The PDK used here is IHP SG13G2 with a modified .lib file: the timing, capacitance and power values were changed, while the .lef, .gds and wire RC files are unchanged. All results below are for the modified .lib, and differ from what the original PDK gives.

## config.mk

```make
export PLATFORM = ihp-sg13g2
export DESIGN_NAME = l1_cache_ctrl_flat
export DESIGN_NICKNAME = d
export VERILOG_FILES = /design/src/rtl/l1_cache_pkg.sv /design/src/rtl/l1_cache_ctrl_if.sv /design/src/rtl/l1_cache_array.sv /design/src/rtl/l1_cache_ctrl.sv /design/src/flat_wrapper.sv
export SDC_FILE = /design/constraint.sdc
export NUM_CORES = 2
export LEC_CHECK = 0
export ABC_CLOCK_PERIOD_IN_PS = 3400
export BUFFER_PORTS_ARGS = -buffer_cell sg13g2_buf_2
export CELL_PAD_IN_SITES_DETAIL_PLACEMENT = 1
export CELL_PAD_IN_SITES_GLOBAL_PLACEMENT = 1
export CORE_UTILIZATION = 45
export DETAILED_ROUTE_END_ITERATION = 10
export LIB_FILES = /design/modified/sg13g2_stdcell_typ_1p20V_25C.lib
export PLACE_DENSITY_LB_ADDON = 0.05
export SLEW_MARGIN = 0
export SYNTH_ARGS = -nofsm -noshare
export SYNTH_HDL_FRONTEND = slang
export SYNTH_SLANG_ARGS = --single-unit
```

## constraint.sdc

```tcl
create_clock -name clk -period 3.4 [get_ports clk]
set_input_delay 1.02 -clock clk [delete_from_list [all_inputs] [get_ports clk]]
set_output_delay 1.02 -clock clk [all_outputs]
set_load 0.02 [all_outputs]
```

## src/rtl/l1_cache_pkg.sv

```systemverilog
// rtl/l1_cache_pkg.sv - shared state enum, bus width defaults and address-field helpers for the L1 cache
package l1_cache_pkg;

  localparam int DEF_ADDR_W = 16;
  localparam int DEF_DATA_W = 32;

  typedef enum logic [1:0] {
    ST_IDLE,
    ST_WB,
    ST_FILL
  } state_e;

  // Helpers work on a 32-bit zero-extended word address; callers size-cast the result.
  function automatic logic [31:0] addr_offset(logic [31:0] addr, int off_w);
    return addr & ((32'd1 << off_w) - 32'd1);
  endfunction

  function automatic logic [31:0] addr_index(logic [31:0] addr, int off_w, int idx_w);
    return (addr >> off_w) & ((32'd1 << idx_w) - 32'd1);
  endfunction

  function automatic logic [31:0] addr_tag(logic [31:0] addr, int off_w, int idx_w);
    return addr >> (off_w + idx_w);
  endfunction

endpackage

```

## src/rtl/l1_cache_ctrl_if.sv

```systemverilog
// rtl/l1_cache_ctrl_if.sv - core request port and next-level memory bus bundle for l1_cache_ctrl
interface l1_cache_ctrl_if
  import l1_cache_pkg::*;
#(
  parameter int ADDR_W = DEF_ADDR_W,
  parameter int DATA_W = DEF_DATA_W
) ();

  logic [ADDR_W-1:0] core_addr;
  logic              core_read;
  logic              core_write;
  logic [DATA_W-1:0] core_wdata;
  logic [DATA_W-1:0] core_rdata;
  logic              core_stall;

  logic [ADDR_W-1:0] mem_addr;
  logic              mem_read;
  logic              mem_write;
  logic [DATA_W-1:0] mem_wdata;
  logic [DATA_W-1:0] mem_rdata;
  logic              mem_ready;

  // master: the core plus next-level memory; slave: the cache controller
  modport master (
    output core_addr, core_read, core_write, core_wdata, mem_rdata, mem_ready,
    input  core_rdata, core_stall, mem_addr, mem_read, mem_write, mem_wdata
  );

  modport slave (
    input  core_addr, core_read, core_write, core_wdata, mem_rdata, mem_ready,
    output core_rdata, core_stall, mem_addr, mem_read, mem_write, mem_wdata
  );

endinterface

```

## src/rtl/l1_cache_array.sv

```systemverilog
// rtl/l1_cache_array.sv - tag/valid/dirty/data storage, combinational read port, one synchronous write port
module l1_cache_array #(
  parameter int DATA_W = 32,
  parameter int LINES  = 16,
  parameter int WORDS  = 4,
  parameter int TAG_W  = 10,
  localparam int IDX_W = $clog2(LINES),
  localparam int OFF_W = $clog2(WORDS)
) (
  input  logic                         clk,
  input  logic                         rst,
  input  logic [IDX_W-1:0]             rd_idx,
  output logic                         rd_valid,
  output logic                         rd_dirty,
  output logic [TAG_W-1:0]             rd_tag,
  output logic [WORDS-1:0][DATA_W-1:0] rd_line,
  input  logic                         wr_en,
  input  logic                         wr_meta,
  input  logic [IDX_W-1:0]             wr_idx,
  input  logic [OFF_W-1:0]             wr_off,
  input  logic [DATA_W-1:0]            wr_data,
  input  logic [TAG_W-1:0]             wr_tag,
  input  logic                         wr_dirty
);

  logic [LINES-1:0]               valid_q;
  logic [LINES-1:0]               dirty_q;
  logic [TAG_W-1:0]               tag_q  [LINES];
  logic [WORDS-1:0][DATA_W-1:0]   data_q [LINES];

  assign rd_valid = valid_q[rd_idx];
  assign rd_dirty = dirty_q[rd_idx];
  assign rd_tag   = tag_q[rd_idx];
  assign rd_line  = data_q[rd_idx];

  // A metadata write always marks the line valid.
  always_ff @(posedge clk) begin
    if (rst) begin
      valid_q <= '0;
      dirty_q <= '0;
    end else if (wr_en && wr_meta) begin
      valid_q[wr_idx] <= 1'b1;
      dirty_q[wr_idx] <= wr_dirty;
    end
  end

  always_ff @(posedge clk) begin
    if (wr_en) begin
      data_q[wr_idx][wr_off] <= wr_data;
      if (wr_meta) begin
        tag_q[wr_idx] <= wr_tag;
      end
    end
  end

endmodule

```

## src/rtl/l1_cache_ctrl.sv

```systemverilog
// rtl/l1_cache_ctrl.sv - direct-mapped write-back write-allocate L1 cache controller with line-burst miss FSM
// Defining L1_CACHE_PERF_EN adds saturating hit_cnt/miss_cnt/wb_cnt outputs.
module l1_cache_ctrl
  import l1_cache_pkg::*;
#(
  parameter int ADDR_W = DEF_ADDR_W,
  parameter int DATA_W = DEF_DATA_W,
  parameter int LINES  = 16,
  parameter int WORDS  = 4
) (
  input  logic           clk,
  input  logic           rst,
  l1_cache_ctrl_if.slave bus
`ifdef L1_CACHE_PERF_EN
  ,
  output logic [31:0]    hit_cnt,
  output logic [31:0]    miss_cnt,
  output logic [31:0]    wb_cnt
`endif
);

  localparam int OFF_W = $clog2(WORDS);
  localparam int IDX_W = $clog2(LINES);
  localparam int TAG_W = ADDR_W - IDX_W - OFF_W;
  localparam logic [OFF_W-1:0] LAST_BEAT = OFF_W'(WORDS - 1);

  state_e                       state;
  logic [OFF_W-1:0]             beat;
  logic [OFF_W-1:0]             beat_nxt;
  logic                         mem_read_q;
  logic                         mem_write_q;
  logic [ADDR_W-1:0]            mem_addr_q;
  logic [DATA_W-1:0]            mem_wdata_q;

  logic [OFF_W-1:0]             req_off;
  logic [IDX_W-1:0]             req_idx;
  logic [TAG_W-1:0]             req_tag;
  logic                         req;
  logic                         hit;
  logic                         miss;
  logic                         last_beat;
  logic                         fill_done;

  logic                         rd_valid;
  logic                         rd_dirty;
  logic [TAG_W-1:0]             rd_tag;
  logic [WORDS-1:0][DATA_W-1:0] rd_line;
  logic                         wr_en;
  logic                         wr_meta;
  logic [OFF_W-1:0]             wr_off;
  logic [DATA_W-1:0]            wr_data;
  logic                         wr_dirty;

  assign req_off = OFF_W'(addr_offset(32'(bus.core_addr), OFF_W));
  assign req_idx = IDX_W'(addr_index(32'(bus.core_addr), OFF_W, IDX_W));
  assign req_tag = TAG_W'(addr_tag(32'(bus.core_addr), OFF_W, IDX_W));

  assign req       = bus.core_read || bus.core_write;
  assign hit       = rd_valid && (rd_tag == req_tag);
  assign miss      = (state == ST_IDLE) && req && !hit;
  assign beat_nxt  = beat + 1'b1;
  assign last_beat = (beat == LAST_BEAT);
  assign fill_done = (state == ST_FILL) && bus.mem_ready && last_beat;

  // Stall rises in the very cycle a miss is seen, before the FSM leaves IDLE.
  assign bus.core_stall = (state != ST_IDLE) || (req && !hit);
  assign bus.core_rdata = (state == ST_IDLE && bus.core_read && !bus.core_write && hit)
                          ? rd_line[req_off] : '0;

  assign bus.mem_read  = mem_read_q;
  assign bus.mem_write = mem_write_q;
  assign bus.mem_addr  = mem_addr_q;
  assign bus.mem_wdata = mem_wdata_q;

  always_comb begin
    wr_en    = 1'b0;
    wr_meta  = 1'b0;
    wr_off   = req_off;
    wr_data  = bus.core_wdata;
    wr_dirty = 1'b0;
    if (state == ST_IDLE && bus.core_write && hit) begin
      wr_en    = 1'b1;
      wr_meta  = 1'b1;
      wr_dirty = 1'b1;
    end else if (state == ST_FILL && bus.mem_ready) begin
      wr_en   = 1'b1;
      wr_meta = last_beat;
      wr_off  = beat;
      wr_data = bus.mem_rdata;
    end
  end

  l1_cache_array #(
    .DATA_W (DATA_W),
    .LINES  (LINES),
    .WORDS  (WORDS),
    .TAG_W  (TAG_W)
  ) u_array (
    .clk      (clk),
    .rst      (rst),
    .rd_idx   (req_idx),
    .rd_valid (rd_valid),
    .rd_dirty (rd_dirty),
    .rd_tag   (rd_tag),
    .rd_line  (rd_line),
    .wr_en    (wr_en),
    .wr_meta  (wr_meta),
    .wr_idx   (req_idx),
    .wr_off   (wr_off),
    .wr_data  (wr_data),
    .wr_tag   (req_tag),
    .wr_dirty (wr_dirty)
  );

  // The core holds its request during a miss, so req_idx/req_tag stay valid through WB and FILL.
  always_ff @(posedge clk) begin
    if (rst) begin
      state       <= ST_IDLE;
      beat        <= '0;
      mem_read_q  <= 1'b0;
      mem_write_q <= 1'b0;
      mem_addr_q  <= '0;
      mem_wdata_q <= '0;
    end else begin
      case (state)
        ST_IDLE: begin
          beat <= '0;
          if (miss) begin
            if (rd_valid && rd_dirty) begin
              state       <= ST_WB;
              mem_write_q <= 1'b1;
              mem_addr_q  <= {rd_tag, req_idx, {OFF_W{1'b0}}};
              mem_wdata_q <= rd_line[0];
            end else begin
              state      <= ST_FILL;
              mem_read_q <= 1'b1;
              mem_addr_q <= {req_tag, req_idx, {OFF_W{1'b0}}};
            end
          end
        end
        ST_WB: begin
          if (bus.mem_ready) begin
            if (last_beat) begin
              state       <= ST_FILL;
              beat        <= '0;
              mem_write_q <= 1'b0;
              mem_read_q  <= 1'b1;
              mem_addr_q  <= {req_tag, req_idx, {OFF_W{1'b0}}};
            end else begin
              beat        <= beat_nxt;
              mem_addr_q  <= {rd_tag, req_idx, beat_nxt};
              mem_wdata_q <= rd_line[beat_nxt];
            end
          end
        end
        ST_FILL: begin
          if (bus.mem_ready) begin
            if (last_beat) begin
              state      <= ST_IDLE;
              beat       <= '0;
              mem_read_q <= 1'b0;
            end else begin
              beat       <= beat_nxt;
              mem_addr_q <= {req_tag, req_idx, beat_nxt};
            end
          end
        end
        default: state <= ST_IDLE;
      endcase
    end
  end

`ifdef L1_CACHE_PERF_EN
  logic filled;

  // filled marks the one IDLE cycle where the held request completes after its own fill.
  always_ff @(posedge clk) begin
    if (rst) begin
      hit_cnt  <= '0;
      miss_cnt <= '0;
      wb_cnt   <= '0;
      filled   <= 1'b0;
    end else begin
      filled <= fill_done;
      if (state == ST_IDLE && req && hit && !filled && hit_cnt != '1) begin
        hit_cnt <= hit_cnt + 32'd1;
      end
      if (miss && miss_cnt != '1) begin
        miss_cnt <= miss_cnt + 32'd1;
      end
      if (state == ST_WB && bus.mem_ready && last_beat && wb_cnt != '1) begin
        wb_cnt <= wb_cnt + 32'd1;
      end
    end
  end
`endif

endmodule
```

## src/flat_wrapper.sv

```systemverilog
// flat-port wrapper written by rule: the top's interface ports become plain ports
module l1_cache_ctrl_flat import l1_cache_pkg::*;
#(
  parameter int ADDR_W = DEF_ADDR_W,
  parameter int DATA_W = DEF_DATA_W,
  parameter int LINES  = 16,
  parameter int WORDS  = 4
)
  (clk, rst, bus_core_addr, bus_core_read, bus_core_write, bus_core_wdata, bus_mem_rdata, bus_mem_ready, bus_core_rdata, bus_core_stall, bus_mem_addr, bus_mem_read, bus_mem_write, bus_mem_wdata);
  l1_cache_ctrl_if #(.ADDR_W(ADDR_W), .DATA_W(DATA_W)) bus_i ();
  input  logic clk;
  input  logic rst;
  input wire logic [$bits(bus_i.core_addr)-1:0] bus_core_addr;
  input wire logic [$bits(bus_i.core_read)-1:0] bus_core_read;
  input wire logic [$bits(bus_i.core_write)-1:0] bus_core_write;
  input wire logic [$bits(bus_i.core_wdata)-1:0] bus_core_wdata;
  input wire logic [$bits(bus_i.mem_rdata)-1:0] bus_mem_rdata;
  input wire logic [$bits(bus_i.mem_ready)-1:0] bus_mem_ready;
  output wire logic [$bits(bus_i.core_rdata)-1:0] bus_core_rdata;
  output wire logic [$bits(bus_i.core_stall)-1:0] bus_core_stall;
  output wire logic [$bits(bus_i.mem_addr)-1:0] bus_mem_addr;
  output wire logic [$bits(bus_i.mem_read)-1:0] bus_mem_read;
  output wire logic [$bits(bus_i.mem_write)-1:0] bus_mem_write;
  output wire logic [$bits(bus_i.mem_wdata)-1:0] bus_mem_wdata;
  assign bus_i.core_addr = bus_core_addr;
  assign bus_i.core_read = bus_core_read;
  assign bus_i.core_write = bus_core_write;
  assign bus_i.core_wdata = bus_core_wdata;
  assign bus_i.mem_rdata = bus_mem_rdata;
  assign bus_i.mem_ready = bus_mem_ready;
  assign bus_core_rdata = bus_i.core_rdata;
  assign bus_core_stall = bus_i.core_stall;
  assign bus_mem_addr = bus_i.mem_addr;
  assign bus_mem_read = bus_i.mem_read;
  assign bus_mem_write = bus_i.mem_write;
  assign bus_mem_wdata = bus_i.mem_wdata;
  l1_cache_ctrl #(.ADDR_W(ADDR_W), .DATA_W(DATA_W), .LINES(LINES), .WORDS(WORDS)) u_core (.clk(clk), .rst(rst), .bus(bus_i));
endmodule
```

## ihp-sg13g2_excerpts/config.mk

```make
# From ihp-sg13g2/config.mk (excerpt)
# A value set with ?= is a default, which the design's own settings replace.
export DONT_USE_CELLS += \
sg13g2_lgcp_1 \
sg13g2_sighold \
sg13g2_slgcp_1 \
sg13g2_dfrbp_2
export IO_PLACER_V ?= Metal2
export IO_PLACER_H ?= Metal3
export CORE_MARGIN ?= 17.5
export PLACE_DENSITY ?= 0.65
export MIN_ROUTING_LAYER    ?= Metal2
export MAX_ROUTING_LAYER    ?= Metal5
```

## ihp-sg13g2_excerpts/tech.lef

```lef
# From ihp-sg13g2/lef/sg13g2_tech.lef (excerpt)
LAYER Metal2
  TYPE ROUTING ;
  DIRECTION VERTICAL ;
  PITCH 0.48 ;
  WIDTH 0.20 ;
END Metal2
LAYER Metal3
  TYPE ROUTING ;
  DIRECTION HORIZONTAL ;
  PITCH 0.42 ;
  WIDTH 0.20 ;
END Metal3
LAYER Metal4
  TYPE ROUTING ;
  DIRECTION VERTICAL ;
  PITCH 0.48 ;
  WIDTH 0.20 ;
END Metal4
LAYER Metal5
  TYPE ROUTING ;
  DIRECTION HORIZONTAL ;
  PITCH 0.42 ;
  WIDTH 0.20 ;
END Metal5
# From ihp-sg13g2/lef/sg13g2_stdcell.lef (excerpt)
SITE CoreSite
  CLASS CORE ;
  SIZE 0.48 BY 3.78 ;
END CoreSite
```

## ihp-sg13g2_excerpts/setRC.tcl

```tcl
# From ihp-sg13g2/setRC.tcl (excerpt)
# kohm/um and pF/um, for estimates until the routed wires are extracted.
set_layer_rc -layer Metal2 -resistance 2.53519E-03 -capacitance 1.69121E-04
set_layer_rc -layer Metal3 -resistance 1.54329E-03 -capacitance 1.82832E-04
set_layer_rc -layer Metal4 -resistance 6.31424E-04 -capacitance 1.66454E-04
set_layer_rc -layer Metal5 -resistance 6.84051E-04 -capacitance 8.57431E-05
set_wire_rc -signal -resistance 2.07259E-03 -capacitance 1.73072E-04
set_wire_rc -clock -resistance 2.48603E-03 -capacitance 1.44812E-04
```

## ihp-sg13g2_excerpts/modified/cells.lib

```liberty
/* modified .lib (not the original values) */
/* Excerpt of the modified library that the flow read. Cells: for some kinds of gate, the type with
   the most instances after synthesis. Some cells of the worst setup path after layout are included.
   Delay tables are given for some arcs of that path, cut to the rows and columns near its slews and
   loads. Of an arc's conditions, only those that set its delay on the path are kept. The other
   tables are samples, cut to their first index points. Other cells, attributes and tables are
   omitted. */
/* /design/modified/sg13g2_stdcell_typ_1p20V_25C.lib (modified) */
library (sg13g2_stdcell_typ_1p20V_25C) {
  delay_model : table_lookup;
  capacitive_load_unit (1,pf);
  leakage_power_unit : "1pW";
  time_unit : "1ns";
  voltage_unit : "1V";
  input_threshold_pct_fall : 50;
  input_threshold_pct_rise : 50;
  nom_voltage : 1.2;
  output_threshold_pct_fall : 50;
  output_threshold_pct_rise : 50;
  slew_lower_threshold_pct_fall : 20;
  slew_lower_threshold_pct_rise : 20;
  slew_upper_threshold_pct_fall : 80;
  slew_upper_threshold_pct_rise : 80;
  power_lut_template (POWER_7x7ds1) {
    variable_1 : input_transition_time;
    variable_2 : total_output_net_capacitance;
  }
  lu_table_template (TIMING_DELAY_7x7ds1) {
    variable_1 : input_net_transition;
    variable_2 : total_output_net_capacitance;
  }
  power_lut_template (passive_POWER_7x1ds1) {
    variable_1 : input_transition_time;
  }
  cell (sg13g2_a22oi_1) {
    area : 10.8486;
    cell_leakage_power : 179.136;
    pin (Y) {
      direction : "output";
      function : "!((A1*A2)+(B1*B2))";
      timing () {
        related_pin : "B2";
        timing_sense : negative_unate;
        timing_type : combinational;
        when : "(A1 * !A2)";
        cell_fall (TIMING_DELAY_7x7ds1) {
          index_1 ("0.0186, 0.0966, 0.174");
          index_2 ("0.001, 0.0234");
          values ( \
            "0.0280282, 0.104091", \
            "0.0484787, 0.138039", \
            "0.0600848, 0.167287" \
          );
        }
      }
    }
    pin (A1) {
      direction : "input";
      capacitance : 0.00406573;
      rise_capacitance : 0.00403555;
      fall_capacitance : 0.00409591;
    }
    pin (A2) {
      direction : "input";
      capacitance : 0.00405535;
      rise_capacitance : 0.00412265;
      fall_capacitance : 0.00398807;
    }
    pin (B1) {
      direction : "input";
      capacitance : 0.00397961;
      rise_capacitance : 0.00415932;
      fall_capacitance : 0.00379992;
    }
    pin (B2) {
      direction : "input";
      capacitance : 0.00395016;
      rise_capacitance : 0.00403321;
      fall_capacitance : 0.00386712;
    }
  }
  cell (sg13g2_and2_1) {
    area : 9.072;
    cell_leakage_power : 137.61;
    pin (X) {
      direction : "output";
      function : "(A*B)";
    }
    pin (A) {
      direction : "input";
      capacitance : 0.00279682;
      rise_capacitance : 0.00279881;
      fall_capacitance : 0.00279481;
    }
    pin (B) {
      direction : "input";
      capacitance : 0.00278973;
      rise_capacitance : 0.00284845;
      fall_capacitance : 0.00273101;
    }
  }
  cell (sg13g2_and4_1) {
    area : 14.5152;
    pin (X) {
      direction : "output";
      function : "(A*B*C*D)";
      timing () {
        related_pin : "A";
        timing_sense : positive_unate;
        timing_type : combinational;
        cell_rise (TIMING_DELAY_7x7ds1) {
          index_1 ("0.0186, 0.0966");
          index_2 ("0.001, 0.0234");
          values ( \
            "0.0978534, 0.169119", \
            "0.12372, 0.195575" \
          );
        }
      }
    }
    pin (A) {
      direction : "input";
      capacitance : 0.00260675;
      rise_capacitance : 0.00259204;
      fall_capacitance : 0.00262145;
    }
    pin (B) {
      direction : "input";
      capacitance : 0.00274537;
      rise_capacitance : 0.00278329;
      fall_capacitance : 0.00270744;
    }
    pin (C) {
      direction : "input";
      capacitance : 0.00274031;
      rise_capacitance : 0.00278847;
      fall_capacitance : 0.00269215;
    }
    pin (D) {
      direction : "input";
      capacitance : 0.00274907;
      rise_capacitance : 0.00280761;
      fall_capacitance : 0.00269051;
    }
  }
  cell (sg13g2_buf_1) {
    area : 7.2576;
    cell_leakage_power : 132.38;
    pin (X) {
      direction : "output";
      function : "A";
    }
    pin (A) {
      direction : "input";
      capacitance : 0.00203705;
      rise_capacitance : 0.00206346;
      fall_capacitance : 0.00201065;
    }
  }
  cell (sg13g2_buf_8) {
    area : 23.5872;
    pin (X) {
      direction : "output";
      function : "A";
      timing () {
        related_pin : "A";
        timing_sense : positive_unate;
        timing_type : combinational;
        cell_fall (TIMING_DELAY_7x7ds1) {
          index_1 ("0.0186, 0.0966, 0.174");
          index_2 ("0.001, 0.1872, 0.312");
          values ( \
            "0.0422373, 0.0861513, 0.110082", \
            "0.0671327, 0.111857, 0.135828", \
            "0.0837078, 0.129882, 0.153863" \
          );
        }
      }
    }
    pin (A) {
      direction : "input";
      capacitance : 0.0077092;
      rise_capacitance : 0.00783797;
      fall_capacitance : 0.00758045;
    }
  }
  cell (sg13g2_dfrbpq_1) {
    area : 48.9888;
    cell_leakage_power : 1072.08;
    pin (Q) {
      direction : "output";
      function : "IQ";
      timing () {
        related_pin : "CLK";
        timing_sense : non_unate;
        timing_type : rising_edge;
        cell_rise (TIMING_DELAY_7x7ds1) {
          index_1 ("0.0186, 0.0966");
          index_2 ("0.001, 0.0234, 0.039");
          values ( \
            "0.103166, 0.146227, 0.174816", \
            "0.127963, 0.171403, 0.200068" \
          );
        }
      }
    }
    pin (CLK) {
      direction : "input";
      capacitance : 0.0034344;
      rise_capacitance : 0.00368199;
      fall_capacitance : 0.00314555;
      internal_power () {
        rise_power (passive_POWER_7x1ds1) {
          index_1 ("0.0186, 0.0966, 0.174");
          values ( \
            "0.0127038, 0.0122596, 0.0122899" \
          );
        }
      }
    }
    pin (D) {
      direction : "input";
      capacitance : 0.00176033;
      rise_capacitance : 0.00174782;
      fall_capacitance : 0.00177285;
    }
    pin (RESET_B) {
      direction : "input";
      capacitance : 0.00630746;
      rise_capacitance : 0.00631977;
      fall_capacitance : 0.00629719;
    }
    ff (IQ,IQN) {
      clear : "RESET_B'";
      clocked_on : "CLK";
      next_state : "D";
    }
  }
  cell (sg13g2_inv_1) {
    area : 5.4432;
    cell_leakage_power : 86.9444;
    pin (Y) {
      direction : "output";
      function : "!(A)";
      timing () {
        related_pin : "A";
        timing_sense : negative_unate;
        timing_type : combinational;
        cell_rise (TIMING_DELAY_7x7ds1) {
          index_1 ("0.0186, 0.0966");
          index_2 ("0.001, 0.0234, 0.039");
          values ( \
            "0.0187139, 0.0772562, 0.116605", \
            "0.0362484, 0.115915, 0.156831" \
          );
        }
      }
    }
    pin (A) {
      direction : "input";
      capacitance : 0.00275275;
      rise_capacitance : 0.00280243;
      fall_capacitance : 0.00270308;
    }
  }
  cell (sg13g2_mux4_1) {
    area : 38.1024;
    cell_leakage_power : 720.711;
    pin (X) {
      direction : "output";
      function : "(A0*(!S0*!S1))+(A1*(S0*!S1))+(A2*(!S0*S1))+(A3*(S0*S1))";
      timing () {
        related_pin : "A3";
        timing_sense : positive_unate;
        timing_type : combinational;
        cell_fall (TIMING_DELAY_7x7ds1) {
          index_1 ("0.0186, 0.0966");
          index_2 ("0.001, 0.0234");
          values ( \
            "0.185378, 0.272798", \
            "0.218406, 0.305675" \
          );
        }
      }
      internal_power () {
        related_pin : "S1";
        rise_power (POWER_7x7ds1) {
          index_1 ("0.0186, 0.0966, 0.174");
          index_2 ("0.001, 0.0234, 0.039");
          values ( \
            "0.00699028, 0.00727153, 0.00731449", \
            "0.00726608, 0.00760673, 0.00762911", \
            "0.00752171, 0.00777936, 0.00784704" \
          );
        }
      }
    }
    pin (A0) {
      direction : "input";
      capacitance : 0.00261546;
      rise_capacitance : 0.00265633;
      fall_capacitance : 0.00257458;
    }
    pin (A1) {
      direction : "input";
      capacitance : 0.00259416;
      rise_capacitance : 0.00263252;
      fall_capacitance : 0.0025558;
    }
    pin (A2) {
      direction : "input";
      capacitance : 0.00261419;
      rise_capacitance : 0.00265343;
      fall_capacitance : 0.00257494;
    }
    pin (A3) {
      direction : "input";
      capacitance : 0.00267224;
      rise_capacitance : 0.00271039;
      fall_capacitance : 0.00263409;
    }
    pin (S0) {
      direction : "input";
      capacitance : 0.00775385;
      rise_capacitance : 0.00924082;
      fall_capacitance : 0.00626689;
    }
    pin (S1) {
      direction : "input";
      capacitance : 0.00471697;
      rise_capacitance : 0.0047689;
      fall_capacitance : 0.00466503;
    }
  }
  cell (sg13g2_nand2_1) {
    area : 7.2576;
    cell_leakage_power : 134.868;
    pin (Y) {
      direction : "output";
      function : "!(A*B)";
    }
    pin (A) {
      direction : "input";
      capacitance : 0.00268391;
      rise_capacitance : 0.00272271;
      fall_capacitance : 0.00264512;
    }
    pin (B) {
      direction : "input";
      capacitance : 0.00276965;
      rise_capacitance : 0.00287931;
      fall_capacitance : 0.00265999;
    }
  }
  cell (sg13g2_nand3_1) {
    area : 9.072;
    pin (Y) {
      direction : "output";
      function : "!(A*B*C)";
      timing () {
        related_pin : "A";
        timing_sense : negative_unate;
        timing_type : combinational;
        cell_fall (TIMING_DELAY_7x7ds1) {
          index_1 ("0.0186, 0.0966");
          index_2 ("0.001, 0.0234, 0.039");
          values ( \
            "0.0347044, 0.142392, 0.215912", \
            "0.0548423, 0.171494, 0.245432" \
          );
        }
      }
    }
    pin (A) {
      direction : "input";
      capacitance : 0.00267819;
      rise_capacitance : 0.00271164;
      fall_capacitance : 0.00264473;
    }
    pin (B) {
      direction : "input";
      capacitance : 0.00279883;
      rise_capacitance : 0.00289687;
      fall_capacitance : 0.00270079;
    }
    pin (C) {
      direction : "input";
      capacitance : 0.00277063;
      rise_capacitance : 0.00288323;
      fall_capacitance : 0.00265802;
    }
  }
  cell (sg13g2_nor2_1) {
    area : 7.2576;
    cell_leakage_power : 82.9235;
    pin (Y) {
      direction : "output";
      function : "!(A+B)";
    }
    pin (A) {
      direction : "input";
      capacitance : 0.00322312;
      rise_capacitance : 0.00319291;
      fall_capacitance : 0.00325333;
    }
    pin (B) {
      direction : "input";
      capacitance : 0.0030942;
      rise_capacitance : 0.00317234;
      fall_capacitance : 0.00301606;
    }
  }
  cell (sg13g2_nor2b_2) {
    area : 12.7008;
    pin (Y) {
      direction : "output";
      function : "!(A+!B_N)";
      timing () {
        related_pin : "A";
        timing_sense : negative_unate;
        timing_type : combinational;
        cell_rise (TIMING_DELAY_7x7ds1) {
          index_1 ("0.0186, 0.0966");
          index_2 ("0.001, 0.0468, 0.078");
          values ( \
            "0.0273425, 0.148557, 0.228812", \
            "0.0456617, 0.179996, 0.260376" \
          );
        }
      }
    }
    pin (A) {
      direction : "input";
      capacitance : 0.00601195;
      rise_capacitance : 0.00617766;
      fall_capacitance : 0.00584625;
    }
    pin (B_N) {
      direction : "input";
      capacitance : 0.0028413;
      rise_capacitance : 0.00288852;
      fall_capacitance : 0.00279408;
    }
  }
  cell (sg13g2_o21ai_1) {
    area : 9.072;
    cell_leakage_power : 271.01;
    pin (Y) {
      direction : "output";
      function : "!((A1+A2)*B1)";
      timing () {
        related_pin : "A1";
        timing_sense : negative_unate;
        timing_type : combinational;
        cell_rise (TIMING_DELAY_7x7ds1) {
          index_1 ("0.0186, 0.0966");
          index_2 ("0.001, 0.0234");
          values ( \
            "0.0541416, 0.181138", \
            "0.0772321, 0.207386" \
          );
        }
      }
      internal_power () {
        related_pin : "B1";
        rise_power (POWER_7x7ds1) {
          index_1 ("0.0186, 0.0966, 0.174");
          index_2 ("0.001, 0.0234");
          values ( \
            "0.00146722, 0.00191215", \
            "0.00133435, 0.00170767", \
            "0.00146281, 0.00158234" \
          );
        }
      }
    }
    pin (A1) {
      direction : "input";
      capacitance : 0.00414701;
      rise_capacitance : 0.00426094;
      fall_capacitance : 0.00403307;
    }
    pin (A2) {
      direction : "input";
      capacitance : 0.00410894;
      rise_capacitance : 0.00433887;
      fall_capacitance : 0.003879;
    }
    pin (B1) {
      direction : "input";
      capacitance : 0.00394784;
      rise_capacitance : 0.00405853;
      fall_capacitance : 0.00383716;
    }
  }
  cell (sg13g2_or2_1) {
    area : 9.072;
    cell_leakage_power : 181.534;
    pin (X) {
      direction : "output";
      function : "(A+B)";
      timing () {
        related_pin : "A";
        timing_sense : positive_unate;
        timing_type : combinational;
        cell_rise (TIMING_DELAY_7x7ds1) {
          index_1 ("0.0186, 0.0966, 0.174");
          index_2 ("0.001, 0.0234, 0.039");
          values ( \
            "0.0569304, 0.123564, 0.167432", \
            "0.0944657, 0.161628, 0.205549", \
            "0.118672, 0.186713, 0.230592" \
          );
        }
      }
    }
    pin (A) {
      direction : "input";
      capacitance : 0.00311063;
      rise_capacitance : 0.00309872;
      fall_capacitance : 0.00312252;
    }
    pin (B) {
      direction : "input";
      capacitance : 0.00289437;
      rise_capacitance : 0.00295969;
      fall_capacitance : 0.00282904;
    }
  }
  cell (sg13g2_tiehi) {
    area : 7.2576;
    cell_leakage_power : 71.4213;
    pin (L_HI) {
      direction : "output";
      function : "1";
    }
  }
  cell (sg13g2_xnor2_1) {
    area : 14.5152;
    cell_leakage_power : 338.895;
    pin (Y) {
      direction : "output";
      function : "!(A^B)";
      timing () {
        related_pin : "A";
        timing_sense : non_unate;
        timing_type : combinational;
        cell_rise (TIMING_DELAY_7x7ds1) {
          index_1 ("0.0186, 0.0966");
          index_2 ("0.001, 0.0234, 0.039");
          values ( \
            "0.0592917, 0.203192, 0.301218", \
            "0.0893122, 0.238255, 0.336678" \
          );
        }
      }
    }
    pin (A) {
      direction : "input";
      capacitance : 0.00539692;
      rise_capacitance : 0.00542878;
      fall_capacitance : 0.00536506;
    }
    pin (B) {
      direction : "input";
      capacitance : 0.00488478;
      rise_capacitance : 0.00490523;
      fall_capacitance : 0.00486433;
    }
  }
}
```

The following results are with the modified .lib, not the original.
=== The excerpt's cells in the synthesized netlist ===
{| class="wikitable"
|+ Cells by type
! cell !! count !! area (µm²)
|-
| dfrbpq_1 || 2,294 || 112,380.3
|-
| nand2_1 || 2,145 || 15,567.6
|-
| o21ai_1 || 2,035 || 18,461.5
|-
| mux4_1 || 714 || 27,205.1
|-
| buf_1 || 464 || 3,367.5
|-
| buf_8 || 338 || 7,972.5
|-
| a22oi_1 || 145 || 1,573.0
|-
| nor2_1 || 133 || 965.3
|-
| inv_1 || 78 || 424.6
|-
| and2_1 || 47 || 426.4
|-
| nand3_1 || 42 || 381.0
|-
| or2_1 || 34 || 308.4
|-
| xnor2_1 || 9 || 130.6
|-
| and4_1 || 1 || 14.5
|-
| nor2b_2 || 1 || 12.7
|-
| tiehi || 1 || 7.3
|-
| types not in the excerpt (22) || 899 || 11,389.0
|-
| all cells || 9,380 || 200,587.3
|}

=== Slew, load and delay along the final worst setup path ===
Loads are pin plus wire capacitance. Wire resistance can move a delay away from a plain table lookup.

* Kind: input-to-output
* Arrival at the input port: 1.0200 ns

{| class="wikitable"
|+ Arcs
! cell !! timing arc !! edges !! wire delay to the input (ns) !! input slew (ns) !! load (pF) !! arc delay (ns) !! output arrival (ns)
|-
| buf_16 || A to X || rise to rise || 0.0002 || 0.0003 || 0.0312 || 0.0353 || 1.0555
|-
| buf_4 || A to X || rise to rise || 0.0012 || 0.0138 || 0.0439 || 0.0684 || 1.1251
|-
| buf_4 || A to X || rise to rise || 0.0015 || 0.0393 || 0.0254 || 0.0681 || 1.1947
|-
| mux2_1 || S to X || rise to fall || 0.0003 || 0.0278 || 0.0053 || 0.1677 || 1.3627
|-
| mux4_1 || A3 to X || fall to fall || 0.0000 || 0.0439 || 0.0115 || 0.2368 || 1.5996
|-
| xnor2_1 || A to Y || fall to rise || 0.0002 || 0.0683 || 0.0062 || 0.1126 || 1.7124
|-
| a22oi_1 || B2 to Y || rise to fall || 0.0000 || 0.0923 || 0.0138 || 0.0979 || 1.8103
|-
| nor2b_1 || A to Y || fall to rise || 0.0002 || 0.0875 || 0.0087 || 0.0932 || 1.9037
|-
| and4_1 || A to X || rise to rise || 0.0001 || 0.0858 || 0.0125 || 0.1569 || 2.0608
|-
| and3_2 || A to X || rise to rise || 0.0002 || 0.0637 || 0.0162 || 0.1389 || 2.1998
|-
| nand3_1 || A to Y || rise to fall || 0.0004 || 0.0495 || 0.0120 || 0.0973 || 2.2975
|-
| buf_8 || A to X || fall to fall || 0.0002 || 0.1032 || 0.0619 || 0.0814 || 2.3790
|-
| buf_1 || A to X || fall to fall || 0.0050 || 0.0285 || 0.0081 || 0.0499 || 2.4340
|-
| buf_8 || A to X || fall to fall || 0.0000 || 0.0230 || 0.0091 || 0.0455 || 2.4795
|-
| buf_8 || A to X || fall to fall || 0.0001 || 0.0129 || 0.0159 || 0.0439 || 2.5235
|-
| buf_16 || A to X || fall to fall || 0.0001 || 0.0142 || 0.0748 || 0.0482 || 2.5718
|-
| nor2b_2 || A to Y || fall to rise || 0.0034 || 0.0203 || 0.0066 || 0.0426 || 2.6178
|-
| buf_4 || A to X || rise to rise || 0.0001 || 0.0426 || 0.0047 || 0.0581 || 2.6760
|-
| buf_4 || A to X || rise to rise || 0.0000 || 0.0159 || 0.0256 || 0.0597 || 2.7357
|}

* Data arrival time: 2.7363 ns
* Data required time: 2.3800 ns
* Setup slack: -0.3563 ns

The following results are with the modified .lib, not the original.
==> reports/summary.txt <==
Total of max-cap violations: 0
Number of global-route vias before repair: 85700
Post-synth cell types: 38
Dpl cell area: 0.225 mm^2
Die area: 0.494 mm^2
Worst path arrival time: 2.74 ns
Tap cells: 0
Clock Path Buffers: 4
Maximum clock frequency: 0.266 GHz
Fin. max-slew vios: 0
# fillers: 27000
CP Cell Sequence: buf_16, buf_4, buf_4, mux2_1, mux4_1, xnor2_1, a22oi_1, nor2b_1, and4_1, and3_2, nand3_1, buf_8, buf_1, buf_8, buf_8, buf_16, nor2b_2, buf_4, buf_4
Clk root buf: buf_16
Final Power: 82.3 mW
Largest net degree at the start of global routing: 17
Area Overhead vs Synth: 22.2%
Final Skew: 0.0143 ns
Most common cell on crit path: buf_4
Final hold vios: 0
Clk sinks: 2294
Finished Cell Area: 0.245 mm^2
Worst-path clk slew: 0.02 ns
Synthesized netlist cell count: 9380
Worst vdd ir: 0.0157 V
Yosys top cell area share: 56.0%
CTS Buf Count: 368
Most frequent cell after synthesis: dfrbpq_1
Register area share after synthesis: 56.0%
Slew HR: 64.4%
Drt first pass iters: 6
Final GP Congestion: 0.471
Vias/cell: 6.11
Mean post-synth cell area: 21.4 um^2
WS Path Type: primary input to output port
Final Routed Wirelength: 505000 um
Static Leakage: 17300 nW
Synth warn: 1
CTS tree: built
Routed Metal2 length: 266000 um
Critical Path RT: 2.38 ns
Metal4 routed WL: 14600 um
Port Buffers: 167
Drt drc: 0
Die Wd: 703 um
Synth Flop Type: dfrbpq_1
Status: finished, violations left
RSZ-0062 raised after global routing: yes
Final min period: 3.76 ns
PnR worst setup slack: -0.356 ns
Final setup vio count: 97
Initial DRC count: 4098
Leading area contributor after synthesis: dfrbpq_1
Pwr/cell area: 336 mW/mm^2
Max-fanout violation count: 2
Share of the clock period used by the worst path: 110%
Die Y: 703 um
Most area-consuming cells after synthesis: dfrbpq_1 (56%), mux4_1 (14%), o21ai_1 (9.2%)
Routed wl Metal3: 224000 um
Vias: 81100
Share of post-route cells with drive strength above 1: 12.5%
# rows: 176
Initial Utilization: 45.2%
Min-Delay Path Class: flop to flop
Total grt overflow: 0
Setup TNS: -13.16 ns
# H-tree levels: 6
CP max stage delay: 0.24 ns
Startpoint Class: primary input
Post-synthesis cell area: 0.201 mm^2
Antenna-violating nets left: 0
Post-place setup slack: -0.497 ns
Global Route Usage Sum: 12.8%
Worst setup EP type: output port
Failing checks: max-fanout violations, negative setup slack
Total I/O pin count: 168
WL per Instance: 38.1 um
First-pass GRT wire length: 723000 um
Initial antenna violation count: 20
Synth cell count leaders: dfrbpq_1 (2294), nand2_1 (2145), o21ai_1 (2035)
Worst path slowest cell: mux4_1
Least-Margin Pin Slew: 0.892 ns
Yosys reg bits: 2294
Core footprint: 0.444 mm^2
Worst-Skew Late Latency: 0.30 ns
Post-DP HPWL: 400000 um
Max FO, Critical Path: 7
Nets: 13300
Hold WS: 0.191 ns
-- cell type report --
class	count	area (um^2)	area share, %
tie cells	2294	16600	6.79
inverters	80	448	0.183
repair buffers	2293	24600	10.0
clock buffers	402	18200	7.43
multi-input cells	5897	72800	29.7
flip-flops and latches	2294	112000	45.9
diodes	9	49.0	0.0200
-- kinds of logic after synthesis --
kind of cell    after synthesis  synth area share (%)
other cells                   1               0.00362
flops                      2294                  56.0
buf+inv                    1188                  7.76
simple gates               2610                  9.82
xor+xnor                     11                0.0796
compound gates             2349                  10.8
mux                         927                  15.5
-- placed cells by master (no fill, tap or decap), types with 2 or more instances in the layout --
| cell type | count |
|---|---|
| dfrbpq_1 | 2294 |
| tiehi | 2294 |
| nand2_1 | 2144 |
| o21ai_1 | 2035 |
| buf_1 | 1091 |
| mux4_1 | 714 |
| buf_2 | 577 |
| buf_16 | 411 |
| buf_4 | 390 |
| buf_8 | 226 |
| mux2_1 | 213 |
| a22oi_1 | 145 |
| nor2_1 | 133 |
| a21oi_1 | 129 |
| inv_1 | 77 |
| nor3_1 | 73 |
| and2_1 | 47 |
| nand3_1 | 42 |
| nand2b_1 | 35 |
| a21o_1 | 35 |
| nor4_1 | 34 |
| or2_1 | 34 |
| nor2b_2 | 33 |
| nor2_2 | 11 |
| antennanp | 9 |
| xnor2_1 | 9 |
| nor2b_1 | 6 |
| nand4_1 | 4 |
| nand3b_1 | 4 |
| a221oi_1 | 3 |
| or3_1 | 3 |
| inv_4 | 2 |
| nor4_2 | 2 |
| nand2_2 | 2 |
| xor2_1 | 2 |
-- metrics by stage --
stage               std cells  util [%]
detailed placement      12800      50.6
CTS                     13300      55.1
global route            13300      55.2
floorplan               11700         -
finish                  13300      55.2
global placement        12800      50.6
-- registers in the layout, summed over array words and instances (netlist names) --
name and flops:
u_core.bus.mem_wdata 32, u_core.u_array.valid_q 16, u_core.u_array.data_q 2048, u_core.state 2
u_core.u_array.dirty_q 16, u_core.beat 2, u_core.u_array.tag_q 160, u_core.bus.mem_write 1
u_core.bus.mem_read 1, u_core.bus.mem_addr 16
-- what timing repair did --
item	4_1_cts	5_1_grt
resized for setup	263	40
pin swaps	12	14
setup endpoints to repair	33	405
setup buffers	71	59
hold buffers	0	0
gates cloned	0	0
-- path summary, 6_finish.rpt --
kind                            slack [ns]  cells past startpoint                          from                             end
worst max register to register        0.65                     37   u_core.u_array.tag_q[10][6]  u_core.u_array.data_q[11][117]
worst min-delay path                  0.19                      2  u_core.u_array.data_q[10][1]    u_core.u_array.data_q[10][1]
worst min register to register        0.19                      2  u_core.u_array.data_q[10][1]    u_core.u_array.data_q[10][1]
worst max-delay path                 -0.36                     19              bus_core_addr[3]              bus_core_rdata[21]
-- worst max-delay path: cells and delay by family --
| kind | cells | cell delay (ns) |
|---|---|---|
| compound gates | 1 | 0.10 |
| xor+xnor | 1 | 0.11 |
| buf+inv | 10 | 0.57 |
| mux | 2 | 0.41 |
| simple gates | 5 | 0.53 |
-- where the power goes --
part           internal, mW  switching (mW)
logic                  2.05            2.39
clock network          23.8            9.13
registers              44.4           0.529
total                  70.2            12.0
-- routing by layer --
metal   global-route usage (%)  share of wire [%]  vias up
Metal1                       -                  -    41000
Metal2                    30.8                 53    38600
Metal3                    20.9                 44     1522
Metal4                   0.324                2.9       36
Metal5                  0.0334               0.19        -
Power figures use the tool's default switching activity.
